<file path="config.mk">
export PLATFORM = asap7
export DESIGN_NAME = hazard_stall_ctrl
export DESIGN_NICKNAME = d
export VERILOG_FILES = /design/src/rtl/hazard_stall_ctrl.sv
export SDC_FILE = /design/constraint.sdc
export NUM_CORES = 1
export LEC_CHECK = 0
export CORE_MARGIN = 1
export CORE_UTILIZATION = 47
export CORNER = WC
export CTS_BUF_LIST = BUFx8_ASAP7_75t_R
export DETAILED_ROUTE_END_ITERATION = 12
export DONT_BUFFER_PORTS = 1
export PLACE_DENSITY = 0.7
export RECOVER_POWER = 25
export SLEW_MARGIN = 30
export SYNTH_ARGS = -nofsm -noshare
export SYNTH_HDL_FRONTEND = slang
export SYNTH_SLANG_ARGS = --single-unit
export TNS_END_PERCENT = 10
</file>
<file path="constraint.sdc">
# times in ps, capacitances in fF
create_clock -name clk -period 793 [get_ports clk]
set_input_delay 79.3 -clock clk [delete_from_list [all_inputs] [get_ports clk]]
set_output_delay 79.3 -clock clk [all_outputs]
set_load 5 [all_outputs]
</file>
<file path="src/rtl/hazard_stall_ctrl.sv">
// rtl/hazard_stall_ctrl.sv - stall/flush controller for the 5-stage MIPS pipeline
// Tuse/Tnew hazard detection, mult/div busy window and exception flush priority.
module hazard_stall_ctrl #(
    parameter int MULT_CYC = 5,
    parameter int DIV_CYC  = 10,
    parameter int CNT_W    = 16
) (
    input  logic             clk,
    input  logic             reset,
    input  logic [31:0]      Instr_D,
    input  logic [31:0]      Instr_E,
    input  logic [31:0]      Instr_M,
    input  logic             IntReq,
    output logic             stall_PC,
    output logic             stall_FD,
    output logic             clr_FD,
    output logic             clr_DE,
    output logic             clr_EM,
    output logic             md_start,
    output logic             md_busy,
    output logic [CNT_W-1:0] stall_cnt
);
    localparam int MD_MAX = (DIV_CYC > MULT_CYC) ? DIV_CYC : MULT_CYC;
    localparam int MD_W   = $clog2(MD_MAX + 1);
    // A non-reader gets Tuse 3, which is never below any Tnew (max 2).
    localparam logic [1:0] T_NONE = 2'd3;

    function automatic logic is_load(input logic [5:0] op);
        return op inside {6'h20, 6'h21, 6'h23, 6'h24, 6'h25};
    endfunction

    function automatic logic is_store(input logic [5:0] op);
        return op inside {6'h28, 6'h29, 6'h2B};
    endfunction

    function automatic logic is_branch(input logic [5:0] op);
        return (op == 6'h04) || (op == 6'h05);
    endfunction

    function automatic logic is_md(input logic [5:0] op, input logic [5:0] fn);
        return (op == 6'h00) && (fn inside {[6'h18:6'h1B]});
    endfunction

    function automatic logic [4:0] dest_of(input logic [5:0] op, input logic [4:0] rt,
                                           input logic [4:0] rd);
        logic [4:0] dst;
        dst = 5'd0;
        if (op == 6'h00)
            dst = rd;
        else if (is_load(op) || (op >= 6'h08 && op <= 6'h0F))
            dst = rt;
        else if (op == 6'h03)
            dst = 5'd31;
        return dst;
    endfunction

    function automatic logic raw_hit(input logic [4:0] src, input logic [1:0] tuse,
                                     input logic [4:0] dst, input logic [1:0] tnew);
        return (src == dst) && (tuse < tnew);
    endfunction

    logic [5:0]       op_d, fn_d, op_e, fn_e, op_m;
    logic [4:0]       rs_d, rt_d, dst_e, dst_m;
    logic             rtype_d, jreg_d, hilo_mv_d, hilo_d;
    logic [1:0]       tuse_rs, tuse_rt, tnew_e, tnew_m;
    logic             raw_stall, md_stall, stall;
    logic [MD_W-1:0]  md_cnt_q, md_cnt_d;
    logic             md_busy_q;
    logic [CNT_W-1:0] stall_cnt_q, stall_cnt_d;
    logic             unused_bits;

    assign op_d = Instr_D[31:26];
    assign fn_d = Instr_D[5:0];
    assign rs_d = Instr_D[25:21];
    assign rt_d = Instr_D[20:16];
    assign op_e = Instr_E[31:26];
    assign fn_e = Instr_E[5:0];
    assign op_m = Instr_M[31:26];
    assign unused_bits = ^{Instr_D[15:6], Instr_E[25:21], Instr_E[10:6],
                           Instr_M[25:21], Instr_M[10:0]};

    always_comb begin
        rtype_d   = (op_d == 6'h00);
        jreg_d    = rtype_d && (fn_d == 6'h08 || fn_d == 6'h09);
        hilo_mv_d = rtype_d && (fn_d inside {[6'h10:6'h13]});
        tuse_rs   = T_NONE;
        tuse_rt   = T_NONE;
        if (is_branch(op_d) || jreg_d)
            tuse_rs = 2'd0;
        else if ((rtype_d && fn_d != 6'h10 && fn_d != 6'h12) ||
                 (op_d >= 6'h08 && op_d <= 6'h0E) || is_load(op_d) || is_store(op_d))
            tuse_rs = 2'd1;
        if (is_branch(op_d))
            tuse_rt = 2'd0;
        else if (rtype_d && !jreg_d && !hilo_mv_d)
            tuse_rt = 2'd1;
        else if (is_store(op_d))
            tuse_rt = 2'd2;
    end

    // Writers to $0 get Tnew 0, so they can never cause a stall.
    assign dst_e  = dest_of(op_e, Instr_E[20:16], Instr_E[15:11]);
    assign dst_m  = dest_of(op_m, Instr_M[20:16], Instr_M[15:11]);
    assign tnew_e = (dst_e == 5'd0) ? 2'd0 : (is_load(op_e) ? 2'd2 : 2'd1);
    assign tnew_m = (dst_m != 5'd0 && is_load(op_m)) ? 2'd1 : 2'd0;

    assign raw_stall = raw_hit(rs_d, tuse_rs, dst_e, tnew_e) |
                       raw_hit(rt_d, tuse_rt, dst_e, tnew_e) |
                       raw_hit(rs_d, tuse_rs, dst_m, tnew_m) |
                       raw_hit(rt_d, tuse_rt, dst_m, tnew_m);

    assign md_start = is_md(op_e, fn_e);
    assign md_busy  = md_busy_q;
    assign hilo_d   = hilo_mv_d || is_md(op_d, fn_d);
    assign md_stall = hilo_d && (md_start || md_busy_q);
    assign stall    = raw_stall || md_stall;

    always_comb begin
        if (IntReq) begin
            stall_PC = 1'b0;
            stall_FD = 1'b0;
            clr_FD   = 1'b1;
            clr_DE   = 1'b1;
            clr_EM   = 1'b1;
        end else begin
            stall_PC = stall;
            stall_FD = stall;
            clr_FD   = 1'b0;
            clr_DE   = stall;
            clr_EM   = 1'b0;
        end
    end

    // A flushed md never loads; a running window keeps counting through a flush.
    always_comb begin
        md_cnt_d = md_cnt_q;
        if (md_start && !IntReq && md_cnt_q == '0)
            md_cnt_d = fn_e[1] ? MD_W'(DIV_CYC) : MD_W'(MULT_CYC);
        else if (md_cnt_q != '0)
            md_cnt_d = md_cnt_q - MD_W'(1);
        stall_cnt_d = stall_cnt_q;
        if (stall && !IntReq && stall_cnt_q != '1)
            stall_cnt_d = stall_cnt_q + CNT_W'(1);
    end

    always_ff @(posedge clk or negedge reset) begin
        if (!reset) begin
            md_cnt_q    <= '0;
            md_busy_q   <= 1'b0;
            stall_cnt_q <= '0;
        end else begin
            md_cnt_q    <= md_cnt_d;
            md_busy_q   <= (md_cnt_d != '0);
            stall_cnt_q <= stall_cnt_d;
        end
    end

    assign stall_cnt = stall_cnt_q;

endmodule

</file>
==> flow_summary_export.csv, run 1 <==
group,metric,value,unit
floorplan,dieHeight,9.58,um
synthesis,yosys-top-cells-count,"INVx1, DFFASRHQNx1, XNOR2x2",
global_routing,grt_pass1_vias,1967,
floorplan,die_w,9.58,um
place,dp.cells,282,
power,power_frac_seq,38.1,%
clocking,clk_latency,63,ps
power,internal_power,0.0443,mW
sta,timing.fmax,1420,MHz
clocking,cts.sinks,21,
place,gp_congestion,0.548,
floorplan,num_io_pins,122,
routing,via_per_inst,6.86,
sta,rsz0062_at_grt,"no",
final_layout,diodes,0,
synthesis,netlist_top_cells_area,"DFFASRHQNx1, XNOR2x2, INVx1",
run,maxCapViolations,0,
global_routing,grt-ovfl-total,0,
sta,hold_viol_final,0,
synthesis,synth.most_common_cell,"INVx1",
clocking,cts_root_buf,"BUFx8",
routing,ant_nets,0,
floorplan,initial_core_util,49.4,%
clocking,numCtsBuffers,3,
routing,drtIter0Drc,22,
routing,drc_errors,0,
synthesis,ys.flop_type,"DFFASRHQNx1",
synthesis,synth_area_per_cell,0.126,um2
synthesis,ys_seq_area_share,29.4,%
floorplan,rows,27,
routing,via_count,1970,
place,dp_hpwl,443,um
clocking,cts_resized,0,
power,p_clk_share,26.9,%
setup_path,critical_path_arrival,737,ps
sta,maxSlewViolCount,0,
synthesis,yosysTopAreaCell,"DFFASRHQNx1",
outcome,status,"finished, final reports clean",
final_layout,layoutNonFillerInstCount,287,
clocking,cts_tree,"built",
sta,fin_skew,2.52,ps
setup_path,cp_max_fo,13,
synthesis,syn_inst,214,
place,dpl_cell_area,28.9,um2
global_routing,grtUsageTotal,7.01,%
final_layout,area_growth,9.12,%
power,ir_drop,0.583,mV
power,leakage,288,nW
final_layout,final_nets,333,
setup_path,crit_type,"reg -> reg",
sta,finalCritPeriodShare,88.6,%
sta,worst_pin_slew,180,ps
place,io_buffers,0,
floorplan,die_area,91.8,um2
synthesis,synth_warnings,1,
global_routing,grt_pass1_wl,829,um
final_layout,drive_above_1_share,18.5,%
setup_path,crit_required,827,ps
clocking,cts_setup_buffers,0,
power,swShare,31.4,%
synthesis,synthArstFlopShare,100,%
synthesis,synth.distinct_cells,33,
synthesis,ys_ff_latch,21,
routing,first_pass_iters,2,
floorplan,coreArea,54.7,um2
min_path,hold_path_class,"in -> async",
routing,routed_wl,517,um
power,p_per_area,2200,nW/um2
setup_path,setup.worst_path.end_class,"flop",
clocking,clock_path_buffers,2,
sta,setup-tns-final,0,ps
power,power.switching,0.0204,mW
clocking,ctsHtreeMaxLevel,1,
clocking,ctsHoldBuffers,1,
power,combPwrFrac,35.0,%
sta,setup_viol,0,
clocking,clkTransAtPathRegs,22,ps
setup_path,start_kind,"flop",
sta,final.min_clock_period,703,ps
sta,max-slew-margin-rel,43.8,%
global_routing,grt_max_degree,22,
synthesis,synth.top_cell.area_share,29.4,%
final_layout,fin_area,29.5,um2
synthesis,netlist_area,27.0,um2
routing,detail_route.wl_per_cell,1.80,um
==> registers in the layout (all words and copies together), names as in the netlist <==
register and flops:
md_cnt_q 4, stall_cnt 16, md_busy 1
==> final cells by class <==
class	count	area [um2]
clock buffers	3	0.525
flip-flops and latches	21	7.96
inverters	43	1.90
fillers	298	25.2
well taps	54	1.57
multi-input cells	143	16.5
tie cells	21	0.919
repair buffers	1	0.0729
clock inverters	1	0.0437
==> metal layers <==
layer | vias to the layer above | global-route usage (%) | wire (um)
M3 | 148 | 13.4 | 232
M2 | 1035 | 13.2 | 162
M7 | - | 0 | 0
M1 | 740 | - | -
M6 | 0 | 0 | 0
M5 | 0 | 3.29 | 42
M4 | 47 | 4.70 | 80
==> final timing paths <==
path | end | start | slack, ps | cells after the start
max in group asynchronous | stall_cnt[4] | reset | 728 | 1
min reg2reg | stall_cnt[4] | stall_cnt[4] | 91 | 1
min | stall_cnt[12] | reset | 36 | 1
max reg2reg | stall_cnt[8] | stall_cnt[1] | 90 | 10
max | stall_cnt[8] | stall_cnt[1] | 90 | 10
min in group clk | md_cnt_q[1] | Instr_E[1] | 47 | 2
==> logic make-up after synthesis <==
kind of cell | count (synthesis) | share of synthesized area [%]
AO/OA/AOI/OAI | 38 | 16.8
XOR/XNOR | 28 | 17.2
buffers and inverters | 49 | 9.33
flip-flops | 21 | 29.4
other | 1 | 0.162
AND/OR/NAND/NOR | 77 | 27.1
==> layout by cell type, fill, tap and decap left out, drive strengths merged <==
master,synthesis,layout
INV,43,44
XNOR2,28,28
DFFASRHQN,21,21
TIEHI,1,21
NOR2,16,16
AND3,15,15
AND4,13,13
AO21,11,11
OR3,10,10
AO221,10,10
NAND2,6,6
AOI21,5,5
AND5,4,4
OR2,4,4
OR4,4,4
BUF,6,4
OR5,3,3
OA21,3,3
AND2,2,2
OAI21,2,2
AOI22,2,2
AO32,1,1
OA222,1,1
AOI211,1,1
OA211,1,1
AO22,1,1
==> worst max-delay path, cell delays in order (launching register included) <==
cell and delay [ps]:
DFFASRHQNx1 108, OR3x1 58, OR3x1 51, OR3x1 52, OR2x2 42, OR3x1 54
OR4x2 81, OR2x2 40, OR3x1 89, AND4x2 53, XNOR2x2 42
==> per-stage QoR <==
stage	total power, mW	util, %	hold WS, ps	setup WS, ps
finish	0.0650	53.9	35.7	90.2
global route	0.0671	53.9	41.1	74.3
CTS	0.0653	53.9	36.4	93.3
detailed placement	0.0474	52.7	51.6	94.9
global placement	0.0474	52.7	51.6	97.6
floorplan	0.0461	-	51.1	146
==> power groups by stage <==
| stage | clock network, mW | registers, mW | logic (mW) |
|---|---|---|---|
| after floorplan | 0 | 0.0250 | 0.0211 |
| after global placement | 0 | 0.0252 | 0.0222 |
| after detailed placement | 0 | 0.0252 | 0.0222 |
| after CTS | 0.0177 | 0.0248 | 0.0228 |
| after global routing | 0.0183 | 0.0249 | 0.0239 |
| final | 0.0175 | 0.0247 | 0.0228 |
(Power assumes the default switching activity.)
==> run 2, diff against run 1 <==
--- a/config.mk
+++ b/config.mk
@@ -5,13 +5,14 @@
 export SDC_FILE = /design/constraint.sdc
 export NUM_CORES = 1
 export LEC_CHECK = 0
+export ABC_AREA = 1
 export CORE_MARGIN = 1
-export CORE_UTILIZATION = 47
+export CORE_UTILIZATION = 55
 export CORNER = WC
 export CTS_BUF_LIST = BUFx8_ASAP7_75t_R
 export DETAILED_ROUTE_END_ITERATION = 12
 export DONT_BUFFER_PORTS = 1
-export PLACE_DENSITY = 0.7
+export PLACE_DENSITY = 0.79
 export RECOVER_POWER = 25
 export SLEW_MARGIN = 30
 export SYNTH_ARGS = -nofsm -noshare
==> flow_summary_export.csv, run 2 <==
group,metric,value,unit
final_layout,final_nets,516,
setup_path,max_stage_delay,117,ps
global_routing,grt_pass1_wl,1330,um
synthesis,synth_warnings,1,
place,place_ws,142,ps
setup_path,crit_path_frequent_cell,"NOR2x1",
routing,first_pass_iters,4,
floorplan,dieHeight,11.0,um
power,ir_drop,0.458,mV
place,gp_congestion,0.539,
floorplan,coreArea,80.4,um2
global_routing,grt_pass1_vias,3155,
setup_path,crit_family,"simple AND/OR/NAND/NOR gates",
sta,finalCritPeriodShare,81.7,%
clocking,numCtsBuffers,3,
synthesis,netlist_area,45.0,um2
routing,detail_route.wl_per_cell,1.63,um
floorplan,initial_core_util,56.0,%
sta,final.min_clock_period,648,ps
synthesis,syn_inst,395,
setup_path,crit_required,827,ps
final_layout,seq_area,7.96,um2
place,io_buffers,0,
power,swShare,39.7,%
global_routing,grt_max_degree,22,
power,leakage,487,nW
final_layout,fillers,441,
clocking,cts_root_buf,"BUFx8",
synthesis,synth.distinct_cells,28,
final_layout,largest_reg_flops,16,
clocking,clock_path_buffers,2,
synthesis,ys_ff_latch,21,
floorplan,die_w,11.0,um
sta,rsz0062_at_grt,"no",
floorplan,die_area,122,um2
sta,fin_skew,2.82,ps
sta,hold_viol_final,0,
routing,drtIter0Drc,52,
global_routing,grtUsageTotal,8.12,%
synthesis,synth.most_common_cell,"INVx1",
clocking,cts.sinks,21,
power,power_frac_seq,29.7,%
setup_path,crit_chain,"NOR2x1 -> AND2x2 -> NAND2x1 -> NOR2x1 -> NAND2x1 -> NOR2x1 -> AND3x2 -> NAND2x2 -> INVx2 -> NAND2x2 -> NOR2x2 -> BUFx2 -> NOR2x1 -> AND2x2 -> NOR2x1",
sta,worst_pin_slew,201,ps
setup_path,critical_path_arrival,682,ps
synthesis,yosysTopAreaCell,"DFFASRHQNx1",
final_layout,diodes,0,
setup_path,crit_type,"reg -> reg",
routing,routed_wl,788,um
floorplan,num_io_pins,122,
power,power.switching,0.0261,mW
clocking,ctsHtreeMaxLevel,1,
sta,worst_slack,145,ps
run,maxCapViolations,0,
final_layout,finish.utilization,59.7,%
clocking,cts_setup_buffers,0,
sta,timing.fmax,1540,MHz
power,total_power,0.0657,mW
routing,via_per_inst,6.37,
clocking,clk_latency,64,ps
sta,setup_viol,0,
clocking,cts_tree,"built",
synthesis,synthArstFlopShare,100,%
routing,ant_nets,0,
setup_path,path_buf_inv,2,
final_layout,drive_above_1_share,17.3,%
setup_path,crit_slowest_cell,"DFFASRHQNx1",
setup_path,cp_max_fo,12,
floorplan,rows,33,
setup_path,start_kind,"flop",
synthesis,yosys-top-cells-count,"INVx1, NAND2x1, NOR2x1",
synthesis,ys_seq_area_share,17.7,%
final_layout,area_growth,6.64,%
power,p_clk_share,27.1,%
global_routing,grt-ovfl-total,0,
clocking,clkTransAtPathRegs,23,ps
synthesis,netlist_top_cells_area,"DFFASRHQNx1, NAND2x1, NAND3x1",
power,p_per_area,1370,nW/um2
outcome,status,"finished, final reports clean",
routing,drc_errors,0,
routing,via_count,3068,
final_layout,layout_common_cells,"INVx1, NAND2x1, NOR2x1, OAI21x1, NAND3x1",
place,dp_hpwl,721,um
sta,setup-tns-final,0,ps
final_layout,layout_commonest_cell,"INVx1",
synthesis,synth.top_cell.area_share,17.7,%
min_path,hold_path_class,"in -> async",
final_layout,multi_input_comb_area,32.8,um2
synthesis,ys.flop_type,"DFFASRHQNx1",
power,combPwrFrac,43.2,%
power,internal_power,0.0392,mW
synthesis,synth_area_per_cell,0.114,um2
sta,maxSlewViolCount,0,
setup_path,setup.worst_path.end_class,"flop",
sta,max-slew-margin-rel,37.3,%
## run 2: worst reg2reg max path: cells and delay by family, from the launching register on
| kind | cells | stage delay (ps) |
|---|---|---|
| flops | 1 | 117 |
| buf+inv | 2 | 95 |
| simple gates | 13 | 407 |
## run 2: area by class of cell
| class | count | area share, % |
|---|---|---|
| multi-input cells | 289 | 68.3 |
| clock inverters | 1 | 0.0911 |
| flip-flops and latches | 21 | 16.6 |
| inverters | 76 | 7.17 |
| well taps | 66 | 4.01 |
| tie cells | 21 | 1.91 |
| repair buffers | 5 | 0.820 |
| clock buffers | 3 | 1.09 |
## run 2: repair_timing
action	in CTS	in global routing
setup endpoints to repair	0	0
endpoints found under the hold margin	21	0
hold buffers	1	0
gates resized for setup	0	0
## run 2: final timing paths
| kind | start | to | slack, ps | cells after the start |
|---|---|---|---|---|
| setup / recovery | stall_cnt[0] | stall_cnt[9] | 145 | 15 |
| hold / removal | reset | stall_cnt[3] | 34 | 1 |
| setup reg to reg | stall_cnt[0] | stall_cnt[9] | 145 | 15 |
| hold reg to reg | md_cnt_q[3] | md_cnt_q[3] | 124 | 2 |
| max in group asynchronous | reset | stall_cnt[1] | 726 | 1 |
| min in group clk | Instr_E[1] | md_cnt_q[0] | 37 | 2 |
## run 2: through the flow
stage / std cells / hold slack [ps] / cell area, um2
floorplan: 415 / 51.1 / 45.9
global placement: 477 / 51.6 / 47.4
detailed placement: 477 / 51.6 / 47.4
CTS: 482 / 36.0 / 48.0
global route: 482 / 35.2 / 48.0
finish: 482 / 33.7 / 48.0
## run 2: kinds of logic (layout without fill, tap and decap cells)
logic type      count (synthesis)  in the layout  synth area share, %
other cells                     1             21               0.0972
xor+xnor                       18             18                 6.41
simple gates                  194            194                 46.7
buf+inv                        84             85                 9.36
compound gates                 77             77                 19.8
flops                          21             21                 17.7
## run 2: power groups by stage
stage | registers [mW] | clock network [mW] | logic, mW
2_1_floorplan | 0.0197 | 0 | 0.0261
3_3_place_gp | 0.0199 | 0 | 0.0275
3_5_place_dp | 0.0199 | 0 | 0.0280
4_1_cts | 0.0195 | 0.0180 | 0.0285
5_1_grt | 0.0196 | 0.0190 | 0.0299
6_report | 0.0195 | 0.0178 | 0.0284
## run 2: routing by layer
layer	track usage, %	wire [um]	vias to the layer above
M1	-	-	1259
M2	14.3	233	1595
M3	18.6	407	166
M4	3.42	94	48
M5	3.04	53	0
M6	0	0	0
M7	0	0	-
==> run 3, diff against run 2 <==
--- a/config.mk
+++ b/config.mk
@@ -12,7 +12,7 @@
 export CTS_BUF_LIST = BUFx8_ASAP7_75t_R
 export DETAILED_ROUTE_END_ITERATION = 12
 export DONT_BUFFER_PORTS = 1
-export PLACE_DENSITY = 0.79
+export PLACE_DENSITY = 0.82
 export RECOVER_POWER = 25
 export SLEW_MARGIN = 30
 export SYNTH_ARGS = -nofsm -noshare
==> constraint.sdc (replaced) <==
# times in ps, capacitances in fF
create_clock -name clk -period 530 [get_ports clk]
set_input_delay 53 -clock clk [delete_from_list [all_inputs] [get_ports clk]]
set_output_delay 53 -clock clk [all_outputs]
set_load 5 [all_outputs]
==> flow_summary_export.csv, run 3 (same netlist as run 2, synthesis figures left out) <==
group,metric,value,unit
outcome,status,"finished, final reports clean",
final_layout,finish.utilization,62.3,%
final_layout,largest_reg_flops,16,
final_layout,seq_area,7.96,um2
floorplan,dieHeight,11.0,um
floorplan,die_area,122,um2
routing,detail_route.wl_per_cell,1.60,um
final_layout,final_nets,538,
clocking,clkTransAtPathRegs,23,ps
routing,m4WireLength,88,um
clocking,cts.sinks,21,
global_routing,grt_pass1_wl,1390,um
routing,via_per_inst,6.30,
sta,finalCritPeriodShare,99.2,%
routing,via_count,3174,
sta,worst_slack,4.50,ps
floorplan,die_w,11.0,um
final_layout,fin_area,50.0,um2
sta,hold_viol_final,0,
clocking,clk_latency,63,ps
final_layout,diodes,0,
power,p_per_area,1970,nW/um2
routing,wl_m3,430,um
run,maxCapViolations,0,
floorplan,coreArea,80.4,um2
sta,setup_viol,0,
final_layout,fillers,422,
place,place_ws,-5.61,ps
clocking,clock_path_buffers,2,
sta,worst_pin_slew,144,ps
sta,setup-tns-final,0,ps
floorplan,rows,33,
power,total_power,0.0987,mW
final_layout,multi_input_comb_area,32.8,um2
final_layout,layout_common_cells,"INVx1, NAND2x1, NOR2x1, OAI21x1, NAND3x1",
floorplan,initial_core_util,56.0,%
place,dpl_cell_area,49.1,um2
routing,routed_wl,806,um
routing,drtIter0Drc,42,
clocking,cts_root_buf,"BUFx8",
global_routing,grt-ovfl-total,0,
power,ir_drop,0.925,mV
sta,maxSlewViolCount,0,
final_layout,layout_commonest_cell,"INVx1",
place,io_buffers,0,
power,leakage,549,nW
global_routing,grt_pass1_vias,3345,
sta,final.min_clock_period,526,ps
global_routing,grtUsageTotal,8.46,%
final_layout,area_growth,11.1,%
global_routing,grt_max_degree,22,
clocking,cts_tree,"built",
routing,first_pass_iters,2,
sta,rsz0062_at_grt,"yes",
routing,drc_errors,0,
place,dp_hpwl,728,um
setup_path,start_kind,"flop",
setup_path,crit_required,565,ps
routing,wl_m2,247,um
setup_path,critical_path_arrival,560,ps
routing,ant_nets,0,
min_path,hold_path_class,"in -> reg",
sta,timing.fmax,1900,MHz
floorplan,num_io_pins,122,
final_layout,drive_above_1_share,21.7,%
clocking,ctsHtreeMaxLevel,1,
place,gp_congestion,0.546,
sta,fin_skew,2.28,ps
clocking,numCtsBuffers,3,
setup_path,crit_type,"reg -> reg",
setup_path,cp_max_fo,2,
sta,max-slew-margin-rel,55.1,%
setup_path,setup.worst_path.end_class,"flop",
run 3: cell types whose count changed in the layout (fill, tap and decap cells not counted), sizes merged:
| cell | previous run | this run |
|---|---|---|
| BUF | 8 | 30 |
run 3: final cells by class:
class / count / share of cell area, %
Clock inverter: 1 / 0.0874
Clock buffer: 3 / 1.05
Sequential cell: 21 / 15.9
Timing Repair Buffer: 27 / 4.69
Multi-Input combinational cell: 289 / 65.7
Tap cell: 66 / 3.85
Inverter: 76 / 6.91
Tie cell: 21 / 1.84
run 3: worst paths after layout:
path | from | to | slack [ps] | cells past startpoint
min reg2reg | stall_cnt[10] | stall_cnt[10] | 118 | 3
min | Instr_E[1] | md_cnt_q[0] | 9 | 2
max reg2reg | stall_cnt[0] | stall_cnt[13] | 4 | 14
min in group asynchronous | reset | stall_cnt[2] | 11 | 1
max | stall_cnt[0] | stall_cnt[13] | 4 | 14
max in group asynchronous | reset | stall_cnt[13] | 489 | 1
run 3: per-layer routing:
layer / GRT usage, % / share of wire, % / vias up
M4: 3.55 / 11 / 38
M3: 19.7 / 53 / 159
M7: 0 / 0 / -
M5: 2.39 / 4.8 / 0
M1: - / - / 1303
M6: 0 / 0 / 0
M2: 15.1 / 31 / 1674
run 3: metrics by stage:
step / hold slack [ps] / cells
detailed placement: 25.4 / 496
finish: 8.61 / 504
floorplan: 24.8 / 415
CTS: 8.26 / 501
global route: 8.34 / 504
global placement: 25.3 / 496
run 3: critical path: stages, from the launching register on:
cell	delay [ps]
DFFASRHQNx1	99
NOR2x1	26
AND2x2	40
NAND2x2	17
NOR2x1	23
NAND2x1	24
NOR2x1	21
AND3x2	53
NAND2x2	17
BUFx3	34
NOR2x1	22
NAND2x1	22
XOR2x2	56
NAND3x1	22
NAND2x2	19
run 3: power breakdown:
| part | internal, mW | switching (mW) | leakage, nW |
|---|---|---|---|
| registers | 0.0266 | 0.00242 | 39.4 |
| logic | 0.0168 | 0.0253 | 500 |
| clock network | 0.0154 | 0.0117 | 10.3 |
run 3: repair_timing:
item / in CTS / in global routing
hold buffers: 1 / 0
endpoints found under the setup margin: 7 / 16
setup buffers: 0 / 3
hold endpoints to repair: 21 / 0
gates resized for setup: 2 / 1
pin swaps: 0 / 4
